### config.mk
export PLATFORM = ihp-sg13g2
export DESIGN_NAME = ga25_sdram_arb
export DESIGN_NICKNAME = d
export VERILOG_FILES = /design/src/rtl/ga25_sdram_arb.sv
export SDC_FILE = /design/constraint.sdc
export NUM_CORES = 1
export LEC_CHECK = 0
export BUFFER_PORTS_ARGS = -buffer_cell sg13g2_buf_2
export CORE_UTILIZATION = 25
export CTS_BUF_LIST = sg13g2_buf_8
export DETAILED_ROUTE_END_ITERATION = 6
export MAX_ROUTING_LAYER = Metal4
export PLACE_DENSITY = 0.54
export SLEW_MARGIN = 20
export SYNTH_ARGS = -nofsm -noshare
export SYNTH_HDL_FRONTEND = slang
export SYNTH_SLANG_ARGS = --single-unit
### constraint.sdc
create_clock -name clk -period 1.26 [get_ports clk]
set_input_delay 0.252 -clock clk [delete_from_list [all_inputs] [get_ports clk]]
set_output_delay 0.252 -clock clk [all_outputs]
set_load 0.01 [all_outputs]
### src/rtl/ga25_sdram_arb.sv
// ga25_sdram_arb: N-channel read arbiter between GA25 graphics fetch clients
// and the shared SDRAM controller port. All logic is on the rising edge of clk,
// and reset_n is a synchronous active-low reset.
//
// Ports:
//   clk, reset_n  clock and synchronous active-low reset
//   ch_addr       packed client addresses, channel i at [i*ADDR_W +: ADDR_W]
//   ch_req        per-channel request strobes; a rising edge is one request
//   ch_rdy        one-cycle completion pulse for the served channel
//   ch_data       shared return data, valid while any ch_rdy bit is high
//   sdr_addr      SDRAM word address (BASE_ADDR | client address)
//   sdr_req       one-cycle request pulse to the controller
//   sdr_64bit     high for a 64-bit burst
//   sdr_data      SDRAM read data
//   sdr_rdy       one-cycle data-valid from the controller
//   timeout_err   sticky watchdog error
//
// Optional feature: define GA25_SDRAM_ARB_TIMEOUT_EN to enable the WAIT
// watchdog (TIMEOUT cycles). Without it, timeout_err is tied low.
module ga25_sdram_arb #(
  parameter int unsigned            NUM_CH     = 4,
  parameter int unsigned            ADDR_W     = 22,
  parameter int unsigned            SDR_ADDR_W = 25,
  parameter logic [SDR_ADDR_W-1:0]  BASE_ADDR  = '0,
  parameter logic [7:0]             WIDE_MASK  = 8'b0000_1000,
  parameter bit                     RR_MODE    = 1'b0,
  parameter int unsigned            TIMEOUT    = 255
) (
  input  logic                     clk,
  input  logic                     reset_n,
  input  logic [NUM_CH*ADDR_W-1:0] ch_addr,
  input  logic [NUM_CH-1:0]        ch_req,
  output logic [NUM_CH-1:0]        ch_rdy,
  output logic [63:0]              ch_data,
  output logic [SDR_ADDR_W-1:0]    sdr_addr,
  output logic                     sdr_req,
  output logic                     sdr_64bit,
  input  logic [63:0]              sdr_data,
  input  logic                     sdr_rdy,
  output logic                     timeout_err
);

  localparam int unsigned CH_W = $clog2(NUM_CH);

  typedef enum logic [0:0] {StIdle, StWait} state_e;

  state_e                              state_q, state_d;
  logic [NUM_CH-1:0]                   req_q;
  logic [NUM_CH-1:0]                   pending_q, pending_d;
  logic [NUM_CH-1:0][SDR_ADDR_W-1:0]   addr_q, addr_d;
  logic [CH_W-1:0]                     grant_q, grant_d;
  logic [CH_W-1:0]                     rr_ptr_q, rr_ptr_d;
  logic [NUM_CH-1:0]                   ch_rdy_d;
  logic [63:0]                         ch_data_d;
  logic [SDR_ADDR_W-1:0]               sdr_addr_d;
  logic                                sdr_req_d;
  logic                                sdr_64bit_d;
  logic [NUM_CH-1:0]                   req_edge;
  logic                                sel_valid;
  logic [CH_W-1:0]                     sel_idx;
  logic [CH_W-1:0]                     rr_idx;

`ifdef GA25_SDRAM_ARB_TIMEOUT_EN
  logic [31:0] cnt_q, cnt_d;
  logic        timeout_q, timeout_d;
  assign timeout_err = timeout_q;
`else
  assign timeout_err = 1'b0;
`endif

  assign req_edge = ch_req & ~req_q;

  // Channel selection. Loops run from lowest to highest priority so the
  // last match wins.
  always_comb begin
    sel_valid = 1'b0;
    sel_idx   = '0;
    rr_idx    = '0;
    if (RR_MODE) begin
      for (int unsigned k = NUM_CH; k >= 1; k--) begin
        rr_idx = CH_W'((32'(rr_ptr_q) + k) % NUM_CH);
        if (pending_q[rr_idx]) begin
          sel_valid = 1'b1;
          sel_idx   = rr_idx;
        end
      end
    end else begin
      for (int i = NUM_CH - 1; i >= 0; i--) begin
        if (pending_q[i]) begin
          sel_valid = 1'b1;
          sel_idx   = CH_W'(i);
        end
      end
    end
  end

  always_comb begin
    state_d     = state_q;
    pending_d   = pending_q;
    addr_d      = addr_q;
    grant_d     = grant_q;
    rr_ptr_d    = rr_ptr_q;
    ch_rdy_d    = '0;
    ch_data_d   = ch_data;
    sdr_addr_d  = sdr_addr;
    sdr_req_d   = 1'b0;
    sdr_64bit_d = sdr_64bit;
`ifdef GA25_SDRAM_ARB_TIMEOUT_EN
    cnt_d       = cnt_q;
    timeout_d   = timeout_q;
`endif

    unique case (state_q)
      StIdle: begin
        if (sel_valid) begin
          sdr_addr_d         = addr_q[sel_idx];
          sdr_64bit_d        = WIDE_MASK[sel_idx];
          sdr_req_d          = 1'b1;
          pending_d[sel_idx] = 1'b0;
          grant_d            = sel_idx;
          rr_ptr_d           = sel_idx;
          state_d            = StWait;
`ifdef GA25_SDRAM_ARB_TIMEOUT_EN
          cnt_d              = '0;
`endif
        end
      end
      StWait: begin
        // sdr_rdy is ignored during the cycle the request pulse is out.
        if (sdr_rdy && !sdr_req) begin
          ch_rdy_d[grant_q] = 1'b1;
          ch_data_d         = WIDE_MASK[grant_q] ? sdr_data : {32'h0, sdr_data[31:0]};
          state_d           = StIdle;
        end
`ifdef GA25_SDRAM_ARB_TIMEOUT_EN
        else if (cnt_q + 32'd1 == TIMEOUT) begin
          ch_rdy_d[grant_q] = 1'b1;
          ch_data_d         = '0;
          timeout_d         = 1'b1;
          state_d           = StIdle;
        end else begin
          cnt_d = cnt_q + 32'd1;
        end
`endif
      end
      default: state_d = StIdle;
    endcase

    // New edges land after the grant clear, so a same-cycle re-request of the
    // granted channel stays pending with its fresh address.
    for (int i = 0; i < NUM_CH; i++) begin
      if (req_edge[i] && !pending_d[i]) begin
        addr_d[i] = BASE_ADDR | SDR_ADDR_W'(ch_addr[i*ADDR_W +: ADDR_W]);
      end
    end
    pending_d = pending_d | req_edge;
  end

  always_ff @(posedge clk) begin
    if (!reset_n) begin
      state_q   <= StIdle;
      req_q     <= '0;
      pending_q <= '0;
      addr_q    <= '0;
      grant_q   <= '0;
      rr_ptr_q  <= CH_W'(NUM_CH - 1);
      ch_rdy    <= '0;
      ch_data   <= '0;
      sdr_addr  <= '0;
      sdr_req   <= 1'b0;
      sdr_64bit <= 1'b0;
`ifdef GA25_SDRAM_ARB_TIMEOUT_EN
      cnt_q     <= '0;
      timeout_q <= 1'b0;
`endif
    end else begin
      state_q   <= state_d;
      req_q     <= ch_req;
      pending_q <= pending_d;
      addr_q    <= addr_d;
      grant_q   <= grant_d;
      rr_ptr_q  <= rr_ptr_d;
      ch_rdy    <= ch_rdy_d;
      ch_data   <= ch_data_d;
      sdr_addr  <= sdr_addr_d;
      sdr_req   <= sdr_req_d;
      sdr_64bit <= sdr_64bit_d;
`ifdef GA25_SDRAM_ARB_TIMEOUT_EN
      cnt_q     <= cnt_d;
      timeout_q <= timeout_d;
`endif
    end
  end

endmodule

==> results.cfg, run 1 <==
[run_status]
status = finished, violations left
violations = fanout limit

[sta]
finalSetupViolCount = 0
hold_viol_final = 0
drv_slew = 0
fmax_mhz = 850
slew_headroom_pct = 90.2
drv_fanout = 1
setup_slack_ns = 0.0842
timing.hold.ws_ns = 0.104
worst_pin_slew_ns = 0.246
rsz0062_at_grt = false
min_period_over_period_pct = 93.3
period_minus_slack_ns = 1.18
skew_ns = 0.00918
setup_tns_ns = 0

[die]
rows = 65
tap-cell-count = 0
initial_utilization_pct = 25.3
coreArea_um2 = 60900
ios = 255
dieArea_um2 = 80100
fp.dieW_um = 283
die_h_um = 283

[placed_design]
pre_cts_slack_ns = 0.0456
place.gp.congestion = 0.650
portBuffers = 250
hpwl_um = 30600

[setup_path]
cp-start-kind = register
slowest_delay_ns = 0.26
critPathRequiredTime_ns = 1.43
crit_family = compound AO/OA/AOI/OAI gates
rr_worst_depth = 5
critPathArrivalTime_ns = 1.35
crit_slowest_cell = nor4_1
cp-end-kind = register
crit_chain = nor4_1 -> o21ai_1 -> buf_8 -> buf_1 -> o21ai_1
path_buf_inv = 2
cp_common_cell = o21ai_1
reg2reg_to = addr_q[93]$_SDFFE_PN0P_
critPathKind = reg2reg
reg2reg_from = pending_q[0]$_SDFF_PN0_
path_max_fanout = 8
rrSetupSlack_ns = 0.08

[global_route]
grt_pass1_wl_um = 55600
grt_max_degree = 17
antenna_found_initial = 0
grt_usage_pct = 8.49
grt_pass1_vias = 7652
grt_overflow = 0

[power]
power.density_nw_per_um2 = 712
ir_worst_vdd_mv = 15.7
cellLeakagePower_nw = 2610

[clock_tree]
h-tree-depth = 5
cts_tree = done
clock-sinks = 191
cts_root_buf = buf_8
clkSlewWorstSetupHoldPaths_ns = 0.03
cts_buffers = 49
holdBufCountCts = 0
clock_path_buffers = 3
clk_latency_ns = 0.31

[synthesis]
syn_area_um2 = 15400
synthFlopType = dfrbpq_1
yosysUniqueCellTypes = 26
avgSynthCellArea_um2 = 18.2
yosysSeqAreaShare_pct = 60.9
synth-seq-cells = 191
synthCells = 846
yosys_warnings = 1

[layout]
fin_util_pct = 34.1
final_common_cell = buf_2
final_cell_mix = 267 x buf_2, 191 x dfrbpq_1, 191 x tiehi
drive_gt1_share_pct = 24.8
layout-area-overhead-vs-synth_pct = 34.9
fin_nets = 1544
antenna_cells = 0

[routing]
wirelength_um = 37700
drc_errors = 0
wire_per_inst_um = 27.3
postRouteAntennaNets = 0
first_pass_iters = 4
via_count = 6944
drt-initial-drc-count = 264
viasPerCell = 5.02

[worst_hold_path]
hold_start = ch_req[1]
whs_endpoint = req_q[1]$_SDFF_PN0_
hold_depth = 2
hold_path.class = in2reg

[job]
max-cap-violations = 0
==> cell families (layout without fill, tap and decap cells) <==
| family | after synthesis | in the layout | share of synthesized area (%) |
|---|---|---|---|
| buffers and inverters | 166 | 511 | 7.56 |
| AOI/OAI and AO/OA | 210 | 210 | 13.4 |
| and+or+nand+nor | 233 | 233 | 12.8 |
| muxes | 44 | 44 | 5.20 |
| DFF | 191 | 191 | 60.9 |
| other | 2 | 195 | 0.0945 |
==> stage by stage <==
step | cell area (um2) | std cells | total power [mW]
5_1_grt | 20700 | 1384 | 15.3
2_1_floorplan | 16800 | 1039 | 9.54
4_1_cts | 20700 | 1384 | 14.9
6_report | 20700 | 1384 | 14.8
3_5_place_dp | 19600 | 1334 | 10.2
3_3_place_gp | 19600 | 1334 | 10.2
==> synth_stat cells, types with 23 or more instances <==
cell type | instances | area [um2]
a22oi_1 | 87 | 944
inv_1 | 94 | 512
mux2_1 | 44 | 798
nand2b_1 | 47 | 426
nand3_1 | 23 | 209
dfrbpq_1 | 191 | 9360
nor2_1 | 28 | 203
buf_1 | 34 | 247
nand2_1 | 68 | 494
and2_1 | 50 | 454
a21oi_1 | 29 | 263
o21ai_1 | 93 | 844
buf_2 | 34 | 308
==> worst max-delay path by stage <==
stage | startpoint | end | slack [ns] | cells after the start
after floorplan | reset_n | ch_data[35]$_SDFFE_PN0P_ | 0.20 | 6
after global placement | pending_q[0]$_SDFF_PN0_ | addr_q[65]$_SDFFE_PN0P_ | 0.07 | 6
after detailed placement | pending_q[0]$_SDFF_PN0_ | addr_q[65]$_SDFFE_PN0P_ | 0.05 | 6
after CTS | pending_q[0]$_SDFF_PN0_ | addr_q[65]$_SDFFE_PN0P_ | 0.05 | 6
after global routing | pending_q[0]$_SDFF_PN0_ | addr_q[91]$_SDFFE_PN0P_ | 0.002 | 5
final | pending_q[0]$_SDFF_PN0_ | addr_q[93]$_SDFFE_PN0P_ | 0.08 | 5
==> sequential cells by signal (all words and copies together) (netlist names) <==
| name | count |
|---|---|
| addr_q | 88 |
| ch_data | 64 |
| ch_rdy | 4 |
| grant_q | 2 |
| pending_q | 4 |
| req_q | 4 |
| sdr_64bit | 1 |
| sdr_addr | 22 |
| sdr_req | 1 |
| state_q | 1 |
==> power breakdown <==
part	total (mW)	switching, mW	internal (mW)
logic	1.37	0.720	0.648
clock network	4.63	1.77	2.85
registers	8.76	0.125	8.64
==> repair_timing <==
item	in CTS	in global routing
endpoints found under the setup margin	0	11
resized for setup	0	2
setup buffers	0	0
==> layer usage <==
metal	vias up	GRT usage, %	routed length (um)
Metal1	3860	-	-
Metal5	-	-	0
Metal3	58	10.4	17400
Metal4	0	0	331
Metal2	3026	14.6	20000
==> cell type report <==
type	count	area, um2
Fill cell	4004	40100
Clock inverter	1	5.44
Tie cell	195	1420
Inverter	94	512
Clock buffer	49	1160
Sequential cell	191	9360
Multi-Input combinational cell	487	4840
Timing Repair Buffer	367	3450
Note: power is estimated with default switching activity, not from simulation.
==> inputs of run 2 (changes only) <==
--- a/config.mk
+++ b/config.mk
@@ -6,6 +6,8 @@
 export NUM_CORES = 1
 export LEC_CHECK = 0
 export BUFFER_PORTS_ARGS = -buffer_cell sg13g2_buf_2
+export CORE_ASPECT_RATIO = 0.6
+export CORE_MARGIN = 30
 export CORE_UTILIZATION = 25
 export CTS_BUF_LIST = sg13g2_buf_8
 export DETAILED_ROUTE_END_ITERATION = 6
==> constraint.sdc (replaced) <==
create_clock -name clk -period 1.4 [get_ports clk]
set_input_delay 0.28 -clock clk [delete_from_list [all_inputs] [get_ports clk]]
set_output_delay 0.28 -clock clk [all_outputs]
set_load 0.01 [all_outputs]
==> run 2 against run 1 <==
Against the previous run:
- the flow still finishes with violations (fanout limit)
- wire length up 12%
- worst hold slack better by 0.020 ns
- final area down 0.91%
- clock power down 10%
- fmax down 5.2%
- die area up 20%
- count of clock-buffer cells in the layout unchanged
- first-iteration DRC count up 9.1%
- highest routed layer unchanged
==> results.cfg, run 2 (synthesis gave the netlist of run 1 again) <==
[die]
dieArea_um2 = 95800
fp.dieW_um = 380
coreArea_um2 = 60400
rows = 50
ios = 255
initial_utilization_pct = 25.4
tap-cell-count = 0
die_h_um = 252

[power]
power.density_nw_per_um2 = 645
pwr-share-seq_pct = 59.5
ir_worst_vdd_mv = 6.17
swShare_pct = 17.8
intPower_mw = 10.9
cellLeakagePower_nw = 2590
finalPower_mw = 13.3
p_sw_mw = 2.36
p_comb_share_pct = 9.2
clkPwrFrac_pct = 31.3

[layout]
top_register = addr_q
antenna_cells = 0
num-fill-cells = 3959
largest_reg_flops = 88
layout-area-overhead-vs-synth_pct = 33.7
drive_gt1_share_pct = 24.0
reg_top3 = addr_q (88), ch_data (64), sdr_addr (22)
fin_util_pct = 34.0
final_common_cell = buf_2
final_cell_mix = 267 x buf_2, 191 x dfrbpq_1, 191 x tiehi
fin_nets = 1537

[sta]
skew_ns = 0.00783
rsz0062_at_grt = false
worst_pin_slew_ns = 0.251
fmax_mhz = 806
hold_viol_final = 0
setup_tns_ns = 0
drv_slew = 0
slew_headroom_pct = 90.0
setup_slack_ns = 0.159
drv_fanout = 1
finalSetupViolCount = 0
timing.hold.ws_ns = 0.123
min_period_over_period_pct = 88.6
period_minus_slack_ns = 1.24

[global_route]
grt_pass1_vias = 7666
antenna_found_initial = 0
grt_overflow = 0
grt_pass1_wl_um = 60200
grt_max_degree = 17
grt_usage_pct = 7.85

[setup_path]
startpoint = pending_q[2]$_SDFF_PN0_
critPathArrivalTime_ns = 1.42
crit_chain = buf_8 -> buf_1 -> a21oi_1 -> buf_8 -> buf_1 -> nand2b_1 -> a21oi_1
cp-start-kind = register
critPathKind = reg2reg
crit_slowest_cell = dfrbpq_1
slowest_delay_ns = 0.27
cp-end-kind = register
critPathRequiredTime_ns = 1.58
reg2reg_from = pending_q[2]$_SDFF_PN0_
path_max_fanout = 8

[routing]
postRouteAntennaNets = 0
via_count = 7002
viasPerCell = 5.08
wirelength_um = 42100
first_pass_iters = 4
drt-initial-drc-count = 288
drc_errors = 0
wire_per_inst_um = 30.6

[clock_tree]
post_cts_resized = 0
holdBufCountCts = 0
clkSlewWorstSetupHoldPaths_ns = 0.03
h-tree-depth = 5
clock-sinks = 191
clock_path_buffers = 3
cts_root_buf = buf_8
clk_latency_ns = 0.31
cts_buffers = 49
cts_tree = done
cts_setup_buffers = 0

[job]
max-cap-violations = 0

[worst_hold_path]
hold_path.class = in2reg
hold_start = ch_req[1]

[run_status]
status = finished, violations left
violations = fanout limit

[placed_design]
place.gp.congestion = 0.580
portBuffers = 250
hpwl_um = 35500
pre_cts_slack_ns = 0.104
run 2: changes by cell type in the layout (fill, tap and decap cells not counted), sizes merged:
cell  previous run  this run
buf            416       409
run 2: final cells by class:
class | instances | area (um2) | share of cell area, %
Clock inverter | 1 | 5.44 | 0.0265
Clock buffer | 49 | 1160 | 5.63
Multi-Input combinational cell | 487 | 4840 | 23.5
Timing Repair Buffer | 360 | 3260 | 15.9
Tie cell | 195 | 1420 | 6.89
Sequential cell | 191 | 9360 | 45.5
Inverter | 94 | 512 | 2.49
run 2: per-layer routing:
metal	wire (um)	track usage (%)	share of wire, %	vias up
Metal1	-	-	-	3842
Metal3	17000	8.83	40	54
Metal4	464	0	1.1	0
Metal2	24600	14.5	58	3106
Metal5	0	-	0	-
run 2: stage by stage:
stage	cells	instance area [um2]
detailed placement	1327	19400
global route	1377	20500
finish	1377	20500
floorplan	1039	16800
global placement	1327	19400
CTS	1377	20500
run 2: worst max-delay path: cells and delay by family (launching register included):
family,cells,cell delay [ns]
compound gates,2,0.19
buf+inv,4,0.52
simple gates,1,0.12
flops,1,0.27
run 2: final timing paths:
path                            depth (start not counted)  slack (ns)                      end
worst max-delay path                                    7        0.16  addr_q[68]$_SDFFE_PN0P_
worst min register to register                          1        0.27     ch_rdy[0]$_SDFF_PN0_
worst max register to register                          7        0.16  addr_q[68]$_SDFFE_PN0P_
worst min-delay path                                    2        0.12      req_q[1]$_SDFF_PN0_
run 2: power by group through the flow:
stage | clock, mW | sequential (mW) | combinational (mW)
finish | 4.15 | 7.89 | 1.22
global route | 4.47 | 7.91 | 1.36
CTS | 4.24 | 7.89 | 1.24
detailed placement | 0 | 7.96 | 1.23
global placement | 0 | 7.95 | 1.23
floorplan | 0 | 7.93 | 0.656
==> inputs of run 3 (changes only) <==
--- a/config.mk
+++ b/config.mk
@@ -8,11 +8,11 @@
 export BUFFER_PORTS_ARGS = -buffer_cell sg13g2_buf_2
 export CORE_ASPECT_RATIO = 0.6
 export CORE_MARGIN = 30
-export CORE_UTILIZATION = 25
-export CTS_BUF_LIST = sg13g2_buf_8
+export CORE_UTILIZATION = 57
+export CTS_BUF_LIST = sg13g2_buf_16
 export DETAILED_ROUTE_END_ITERATION = 6
 export MAX_ROUTING_LAYER = Metal4
-export PLACE_DENSITY = 0.54
+export PLACE_DENSITY = 0.95
 export SLEW_MARGIN = 20
 export SYNTH_ARGS = -nofsm -noshare
 export SYNTH_HDL_FRONTEND = slang
==> constraint.sdc (replaced) <==
create_clock -name clk -period 1.4 [get_ports clk]
set_input_delay 0.35 -clock clk [delete_from_list [all_inputs] [get_ports clk]]
set_output_delay 0.35 -clock clk [all_outputs]
set_load 0.01 [all_outputs]
==> run 3 against run 2 <==
Against the previous run:
- the run still ends with fanout limit unresolved
- global-route usage increased by 7.9 points
- clock power increased by 70%
- critical path depth unchanged
- first-iteration DRC count increased by 53%
- setup slack got worse by 0.12 ns
- die area decreased by 47%
- count of clock-buffer cells in the layout unchanged
- largest power group unchanged
==> results.cfg, run 3 (synthesis gave the netlist of run 1 again) <==
[die]
rows = 33
fp.dieW_um = 272
die_h_um = 187
coreArea_um2 = 26400
tap-cell-count = 0
initial_utilization_pct = 58.2
dieArea_um2 = 50900
ios = 255

[layout]
fin_cells = 1378
top_register = addr_q
final_common_cell = buf_2
antenna_cells = 0
design_area_um2 = 21600
layout-area-overhead-vs-synth_pct = 40.4
reg_top3 = addr_q (88), ch_data (64), sdr_addr (22)
drive_gt1_share_pct = 23.4
fin_util_pct = 81.7
num-fill-cells = 954
largest_reg_flops = 88
fin_nets = 1538
final_cell_mix = 261 x buf_2, 191 x dfrbpq_1, 191 x tiehi

[clock_tree]
clk_latency_ns = 0.29
cts_tree = done
clock_path_buffers = 3
cts_buffers = 49
cts_root_buf = buf_16
clock-sinks = 191
post_cts_resized = 0
h-tree-depth = 5
holdBufCountCts = 0
cts_setup_buffers = 0
clkSlewWorstSetupHoldPaths_ns = 0.02

[sta]
setup_tns_ns = 0
drv_slew = 0
min_period_over_period_pct = 97.0
fmax_mhz = 736
finalSetupViolCount = 0
hold_viol_final = 0
timing.hold.ws_ns = 0.225
period_minus_slack_ns = 1.36
skew_ns = 0.0149
slew_headroom_pct = 90.2
worst_pin_slew_ns = 0.247
drv_fanout = 1
setup_slack_ns = 0.0417

[power]
finalPower_mw = 16.2
cellLeakagePower_nw = 489
power.density_nw_per_um2 = 752
ir_worst_vdd_mv = 10.3

[global_route]
grt_pass1_wl_um = 64000
grt_pass1_vias = 8099
antenna_found_initial = 0
grt_max_degree = 17
grt_overflow = 0
grt_usage_pct = 15.7

[setup_path]
cp-start-kind = register
critPathRequiredTime_ns = 1.54
path_max_fanout = 8
critPathArrivalTime_ns = 1.50
cp-end-kind = register
critPathKind = reg2reg

[routing]
top_layer_used = Metal4
postRouteAntennaNets = 0
first_pass_iters = 5
wire_per_inst_um = 32.4
drt-initial-drc-count = 442
wirelength_um = 44700
drc_errors = 0
wl_metal4_um = 2230
metal2_length_um = 24600
dr_wl_metal3_um = 17800
viasPerCell = 5.70
via_count = 7851

[placed_design]
hpwl_um = 33200
portBuffers = 250
place.gp.congestion = 0.699
pre_cts_slack_ns = 0.0843
dp.cells = 1328
place_area_um2 = 19300

[worst_hold_path]
hold_path.class = in2reg

[run_status]
status = finished, violations left
violations = fanout limit

[job]
max-cap-violations = 0
-- run 3: cell count changes in the layout (fill, tap and decap cells not counted) --
cell | previous run | this run
buf_1 | 80 | 90
buf_16 | 0 | 49
nor4_1 | 1 | 0
buf_4 | 5 | 4
buf_8 | 57 | 6
nor4_2 | 1 | 2
buf_2 | 267 | 261
-- run 3: worst max-delay path, stage by stage, from the launching register on --
cell and delay (ns):
dfrbpq_1 0.22, buf_1 0.15, nor4_2 0.07, o21ai_1 0.19
buf_1 0.19, buf_2 0.16, nand3_1 0.14, o21ai_1 0.08
-- run 3: final timing paths --
check	from	to	slack [ns]	cells past startpoint
worst max-delay path	pending_q[0]$_SDFF_PN0_	addr_q[86]$_SDFFE_PN0P_	0.04	7
worst min-delay path	ch_req[1]	req_q[1]$_SDFF_PN0_	0.22	2
worst max register to register	pending_q[0]$_SDFF_PN0_	addr_q[86]$_SDFFE_PN0P_	0.04	7
worst min register to register	grant_q[1]$_SDFFE_PN0P_	ch_rdy[1]$_SDFF_PN0_	0.27	1
-- run 3: layout make-up --
type / instances / area (um2) / share of cell area (%)
clock inverters: 1 / 5.44 / 0.0252
flip-flops and latches: 191 / 9360 / 43.4
clock buffers: 49 / 2220 / 10.3
inverters: 94 / 512 / 2.37
repair buffers: 361 / 3220 / 14.9
tie cells: 195 / 1420 / 6.56
multi-input cells: 487 / 4850 / 22.5
-- run 3: report_power, final --
part | total, mW | internal (mW) | switching, mW
Sequential | 7.91 | 7.79 | 0.125
Clock | 7.06 | 5.07 | 1.99
Combinational | 1.26 | 0.538 | 0.717
-- run 3: per-layer routing --
metal | up-vias | GRT usage, %
Metal5 | - | -
Metal4 | 0 | 0.703
Metal3 | 321 | 16.3
Metal2 | 3689 | 30.1
Metal1 | 3841 | -
